===== src/rtl/sync_fifo_level.sv =====
// Single-clock FIFO with wrap-bit pointers, a level output, threshold flags,
// and sticky overflow/underflow error bits. Read data is registered (1-cycle latency).
module sync_fifo_level #(
    parameter int WIDTH     = 8,
    parameter int ADDR_W    = 8,
    parameter int AFULL_TH  = (1 << ADDR_W) - 4,
    parameter int AEMPTY_TH = 4
) (
    input  logic              clk,
    input  logic              rst,
    input  logic              w_en,
    input  logic [WIDTH-1:0]  data_in,
    input  logic              r_en,
    output logic [WIDTH-1:0]  data_out,
    output logic              full_flag,
    output logic              empty_flag,
    output logic [ADDR_W:0]   level,
    output logic              almost_full,
    output logic              almost_empty,
    output logic              overflow,
    output logic              underflow
);

    localparam int DEPTH = 1 << ADDR_W;
    localparam logic [ADDR_W:0] DEPTH_L  = DEPTH[ADDR_W:0];
    localparam logic [ADDR_W:0] AFULL_L  = AFULL_TH[ADDR_W:0];
    localparam logic [ADDR_W:0] AEMPTY_L = AEMPTY_TH[ADDR_W:0];

    logic [WIDTH-1:0]  r_mem [DEPTH];
    logic [ADDR_W:0]   r_wptr;
    logic [ADDR_W:0]   r_rptr;
    logic [WIDTH-1:0]  r_data_out;
    logic              r_overflow;
    logic              r_underflow;

    logic [ADDR_W:0]   w_level;
    logic              w_full;
    logic              w_empty;
    logic              w_wr_accept;
    logic              w_rd_accept;

    // The MSB wrap bit makes the modular difference span 0..DEPTH unambiguously.
    assign w_level     = r_wptr - r_rptr;
    assign w_full      = (w_level == DEPTH_L);
    assign w_empty     = (w_level == '0);
    assign w_wr_accept = w_en && !w_full;
    assign w_rd_accept = r_en && !w_empty;

    // Storage has no reset so it maps onto block RAM.
    always_ff @(posedge clk) begin
        if (w_wr_accept && !rst) begin
            r_mem[r_wptr[ADDR_W-1:0]] <= data_in;
        end
    end

    always_ff @(posedge clk) begin
        if (rst) begin
            r_wptr      <= '0;
            r_rptr      <= '0;
            r_data_out  <= '0;
            r_overflow  <= 1'b0;
            r_underflow <= 1'b0;
        end else begin
            if (w_wr_accept) begin
                r_wptr <= r_wptr + 1'b1;
            end
            if (w_rd_accept) begin
                r_data_out <= r_mem[r_rptr[ADDR_W-1:0]];
                r_rptr     <= r_rptr + 1'b1;
            end
            if (w_en && w_full) begin
                r_overflow <= 1'b1;
            end
            if (r_en && w_empty) begin
                r_underflow <= 1'b1;
            end
        end
    end

    assign data_out     = r_data_out;
    assign level        = w_level;
    assign full_flag    = w_full;
    assign empty_flag   = w_empty;
    assign almost_full  = (w_level >= AFULL_L);
    assign almost_empty = (w_level <= AEMPTY_L);
    assign overflow     = r_overflow;
    assign underflow    = r_underflow;

endmodule

===== config.mk =====
export PLATFORM = ihp-sg13g2
export DESIGN_NAME = sync_fifo_level
export DESIGN_NICKNAME = d
export VERILOG_FILES = /design/src/rtl/sync_fifo_level.sv
export SDC_FILE = /design/constraint.sdc
export NUM_CORES = 2
export LEC_CHECK = 0
export ABC_AREA = 1
export BUFFER_PORTS_ARGS = -buffer_cell sg13g2_buf_2
export CAP_MARGIN = 40
export CORE_MARGIN = 22
export CORE_UTILIZATION = 57
export CTS_CLUSTER_SIZE = 6
export DETAILED_ROUTE_END_ITERATION = 8
export HOLD_SLACK_MARGIN = 0.03
export PLACE_DENSITY_LB_ADDON = 0.2
export SYNTH_ARGS = -nofsm -noshare
export SYNTH_HDL_FRONTEND = slang
export SYNTH_SLANG_ARGS = --single-unit

===== constraint.sdc =====
create_clock -name clk -period 2.3 [get_ports clk]
set_input_delay 0.345 -clock clk [delete_from_list [all_inputs] [get_ports clk]]
set_output_delay 0.345 -clock clk [all_outputs]
set_load 0.01 [all_outputs]

* Word-level counts from Yosys, hierarchy flattened
Memories as Yosys holds them, arrays and structs flattened. A register that Yosys moved wholly into a read port is not among the register bits.
Cells that the tools add are included.
** Storage, ports and cells
- Input port bits :: 12
- Output and inout bits :: 23
- Memories :: 1
- Register bits after elaboration :: 20
- Word-level logic and storage cells :: 22
- RAM bits :: 2048
** Memory list
- r_mem :: depth 256, width 8, read ports 1, clocked after Yosys merged registers in 1, write ports 1, RTL line 29 : logic [WIDTH-1:0] r_mem [DEPTH];
** Operators by class
- Add/subtract/negate cells :: 3
- Multiplexer cells :: 2
- $lt $le $gt $ge :: 2
- Reduce and logical (&&, ||, !) cells :: 9
- Equal/unequal tests :: 1
** Operators by type and width (number)
- adder 9 x 1 -> 9 bit (second input constant) :: 2
- == test 9 bit (second input constant) :: 1
- >= comparator 9 x 8 -> 1 bit (second input constant) :: 1
- less-or-equal comparator 9 x 3 -> 1 bit (second input constant) :: 1
- zero test 9 bit :: 1
- subtractor 9 bit :: 1
- logical AND 1 bit :: 5
- zero test 1 bit :: 3
- two-way mux 1 bit :: 2

* Logic depth before layout (Yosys ltp)
- Word-level depth :: 7
- Gate-level depth with buffers :: 29
- Gate-level depth less buffers :: 22

* Worst setup path after synthesis
OpenSTA, ideal clock, no wires.
- Path type :: register -> register
- Start point :: reg r_rptr[0]
- End point :: mem r_mem[179][5]
- Path buffers :: 8
- Data arrival time :: 2.088 ns
- Cell stages (with the launch flop) :: 30
- Library setup time :: 0.118 ns
- Slack :: 0.094 ns
- Path through :: dfrbpq_1 -> buf_16 -> inv_4 -> buf_8 -> nor2_2 -> o21ai_1 -> nand2_2 -> nand2_2 -> nand2_2 -> nand2_2 -> nand2_2 -> nand2_2 -> nand2_2 -> nand3_1 -> buf_2 -> nand3_1 -> nand2_1 -> nand2_1 -> nand2_2 -> nand2_2 -> nand3_1 -> buf_4 -> buf_16 -> nor2_2 -> buf_16 -> buf_16 -> nand3_1 -> buf_8 -> nand2_1 -> nand2_2
** On the way
- Cells in the longest elaborated chain, start to end :: 7
** RTL lines
- start, declared :: RTL line 31 : logic [ADDR_W:0] r_rptr;
- start signal, assigned :: RTL line 69 : r_rptr <= r_rptr + 1'b1;
- subtractor 9 bit :: RTL line 43 : assign w_level = r_wptr - r_rptr;
- net level[8] :: RTL line 17 : output logic [ADDR_W:0] level,
- == test 9 bit :: RTL line 44 : assign w_full = (w_level == DEPTH_L);
- zero test 1 bit :: RTL line 46 : assign w_wr_accept = w_en && !w_full;
- logical AND 1 bit :: RTL line 46
- logical AND 1 bit :: RTL line 51 : if (w_wr_accept && !rst) begin
- two-way mux 1 bit :: RTL line 51
- two-way mux 1 bit (implied by the code) :: RTL line 52 : r_mem[r_wptr[ADDR_W-1:0]] <= data_in;
- end, declared :: RTL line 29
The timed path passes the listed nets, and every way through them passes these cells.

* Final worst setup path
- Start point :: reg r_rptr[1]
- End point :: mem r_mem[236][3]
** On the way
- Cells in the longest elaborated chain, start to end :: 7
** RTL lines (RTL line)
- subtractor 9 bit :: 43
- == test 9 bit :: 44
- zero test 1 bit :: 46
- logical AND 1 bit :: 46
- logical AND 1 bit :: 51
- two-way mux 1 bit :: 51
- two-way mux 1 bit (implied by the code) :: 52
Every way passes these cells.

==> flow_metrics.tcl <==
set metrics [dict create \
    die-area_um2 423100 \
    htreeDepth 6 \
    cp_slowest_cell "xor2_1" \
    dp_hpwl_mm 414.8 \
    status "finished, violations left" \
    cts_tree "done" \
    grt.metal4_usage_pct 1.790 \
    track_usage_pct 16.20 \
    finalHoldViolations 0 \
    crit_top_cell "nand2_2" \
    ys_ff_latch 2076 \
    slowest_delay_ps 200 \
    yosysWarnings 1 \
    relSlewSlack_pct 76.46 \
    fin_crit_sh_pct 121.2 \
    port_buffers 34 \
    clock_path_buffers 4 \
    fanout_violations 3 \
    worst_slack_ps -488.1 \
    rsz0062_at_grt "yes" \
    slew_violations 0 \
    n_tap_cell 0 \
    hold-worst-slack_ps 255.9 \
    wl_per_cell_um 32.27 \
    drtIter0Drc 8470 \
    vias 107600 \
    area_growth_pct 25.85 \
    crit_type "reg2reg" \
    synth_top_area_share_pct 48.51 \
    finalSetupViolCount 2067 \
    drive_above_1_share_pct 23.48 \
    netlist_area_um2 209700 \
    synth_cells 13530 \
    gp_congestion 0.5326 \
    clock-sinks 2076 \
    ant_nets 0 \
    grt_overflow 0 \
    hp-class "in2reg" \
    avgSynthCellArea_um2 15.49 \
    finClkSkew_ps 18.45 \
    crit_required_ps 2650 \
    tightest_slew_ps 590.2 \
    antenna_found_initial 4 \
    placed_cell_area_um2 233700 \
    clk_latency_ps 480 \
    start_util_pct 57.18 \
    synth_seq_area_share_pct 48.51 \
    fin_area_um2 263900 \
    fill_cells 16180 \
    coreArea_um2 366700 \
    worstPathMaxFanout 6 \
    finalCriticalPeriod_ps 2788 \
    grt_pass1_wl_mm 809.7 \
    crit_path_start_kind "register" \
    cp.arrival_ps 3140 \
    drc_errors 0 \
    synth_top_cells_by_area "dfrbpq_1, nand3_1, nand2_1" \
    firstDrtPassIters 5 \
    grt_max_degree 17 \
    critPathCaptureType "register" \
    maxCapViolCount 0 \
    die_height_um 650.5 \
    busiest_layer "Metal2" \
    grtUsagemetal3_pct 25.70 \
    max_freq_mhz 358.7 \
    die_w_um 650.5 \
    rows 160 \
    totalWireLength_mm 557.9 \
    failed_checks "max-fanout violations, negative setup slack" \
    vias_per_cell 6.223 \
    num-nets-final 17260 \
    path_clk_slew_ps 20 \
    p_per_area_nw_per_um2 370.6 \
    pin_count 35 \
    cts_inserted_buffers 427 \
    synth_cell_types 29 \
    synth_largest_area_cell "dfrbpq_1" \
    ir_drop_v 0.04014 \
    cts_root_buf "buf_16" \
    first_global_vias 104200 \
    metal2_usage_pct 38.53 \
    leakage_nw 8511 \
]
area by class of cell:
type / count / area, um2 / share of cell area (%)
diodes: 4 / 21.77 / 0.008252
clock buffers: 465 / 21090 / 7.994
inverters: 61 / 353.8 / 0.1341
multi-input cells: 9898 / 90720 / 34.38
flip-flops and latches: 2076 / 101700 / 38.55
tie cells: 2076 / 15070 / 5.710
repair buffers: 2709 / 34890 / 13.22
registers in the layout (all words and copies together) (netlist names):
signal	count
r_mem	2048
overflow	1
underflow	1
data_out	8
r_wptr	9
r_rptr	9
what timing repair did:
item,CTS,global route
setup endpoints to repair,2080,2083
hold buffers,7,0
cloned,0,0
setup buffers,60,47
resized for setup,447,806
pin swaps,52,156
endpoints found under the hold margin,12,0
logic make-up (layout without fill, tap and decap cells):
group           Yosys count  after routing  share of synthesized area (%)
other cells               1           2080                       0.003462
compound gates          741            741                          3.504
mux                      10             10                        0.08654
flops                  2076           2076                          48.51
buf+inv                1559           3235                          9.404
xor+xnor                 14             14                        0.09693
simple gates           9133           9133                          38.40
worst max-delay path: cells and delay by family, from the launching register on:
family | cells | cell delay [ps]
AO/OA/AOI/OAI | 1 | 140
buffers and inverters | 12 | 1100
flip-flops | 1 | 190
AND/OR/NAND/NOR | 15 | 1000
XOR/XNOR | 1 | 200
metrics by stage:
step	setup TNS [ps]	setup WS (ps)	total power (W)	utilization [%]	cells
after CTS	-503250	-457.9	0.09726	70.52	17260
after detailed placement	-609700	-591.3	0.05527	63.74	16730
final	-722720	-488.1	0.09779	71.96	17290
after global routing	-1011510	-613.6	0.09944	71.96	17290
after global placement	-620020	-526.8	0.05520	63.71	16720
after floorplan	0	93.79	0.05272	-	15610
routing by layer:
layer	share of wire, %	routed length [um]
Metal2	48	266600
Metal3	43	241200
Metal4	8.6	48110
Metal5	0.36	2008
power by group:
group,switching [W],total (W),internal [W]
Clock,0.0131,0.0424,0.0293
Combinational,0.00412,0.00602,0.00190
Sequential,0.000111,0.0494,0.0492
cells in the mapped netlist:
| cell | count |
|---|---|
| nand3_1 | 3582 |
| nand2_1 | 2857 |
| dfrbpq_1 | 2076 |
| nand2_2 | 1614 |
| nand2b_1 | 906 |
| buf_1 | 880 |
| a21oi_1 | 395 |
| buf_8 | 383 |
| a22oi_1 | 167 |
| buf_4 | 161 |
| o21ai_1 | 117 |
| nor2_1 | 82 |
| inv_1 | 59 |
| a221oi_1 | 56 |
| nor3_1 | 51 |
| buf_2 | 48 |
| buf_16 | 26 |
| nor2b_1 | 12 |
| and2_1 | 11 |
| mux2_1 | 10 |
| nand3b_1 | 7 |
| nor2_2 | 7 |
| xnor2_1 | 7 |
| xor2_1 | 7 |
| a21o_1 | 6 |
| and3_1 | 2 |
| inv_4 | 2 |
| nor4_1 | 2 |
| tiehi | 1 |
worst paths after layout:
path	depth (start not counted)	start	endpoint	slack, ps
max	29	r_rptr[1]$_SDFFE_PP0P_	r_mem[236][3]$_DFFE_PP_	-490
min	3	data_in[6]	r_mem[195][6]$_DFFE_PP_	260
max reg2reg	29	r_rptr[1]$_SDFFE_PP0P_	r_mem[236][3]$_DFFE_PP_	-490
min reg2reg	2	r_mem[21][6]$_DFFE_PP_	r_mem[21][6]$_DFFE_PP_	280
cell usage in the layout, fill, tap and decap left out, drive strengths merged:
master	count
a21o	6
a21oi	395
a221oi	56
a22oi	167
and2	11
and3	2
antennanp	4
buf	3167
dfrbpq	2076
dlygate4sd3	7
inv	61
mux2	10
nand2	4471
nand2b	906
nand3	3582
nand3b	7
nor2	89
nor2b	12
nor3	51
nor4	2
o21ai	117
tiehi	2076
xnor2	7
xor2	7
No activity file was read; power rests on OpenSTA's default activity.
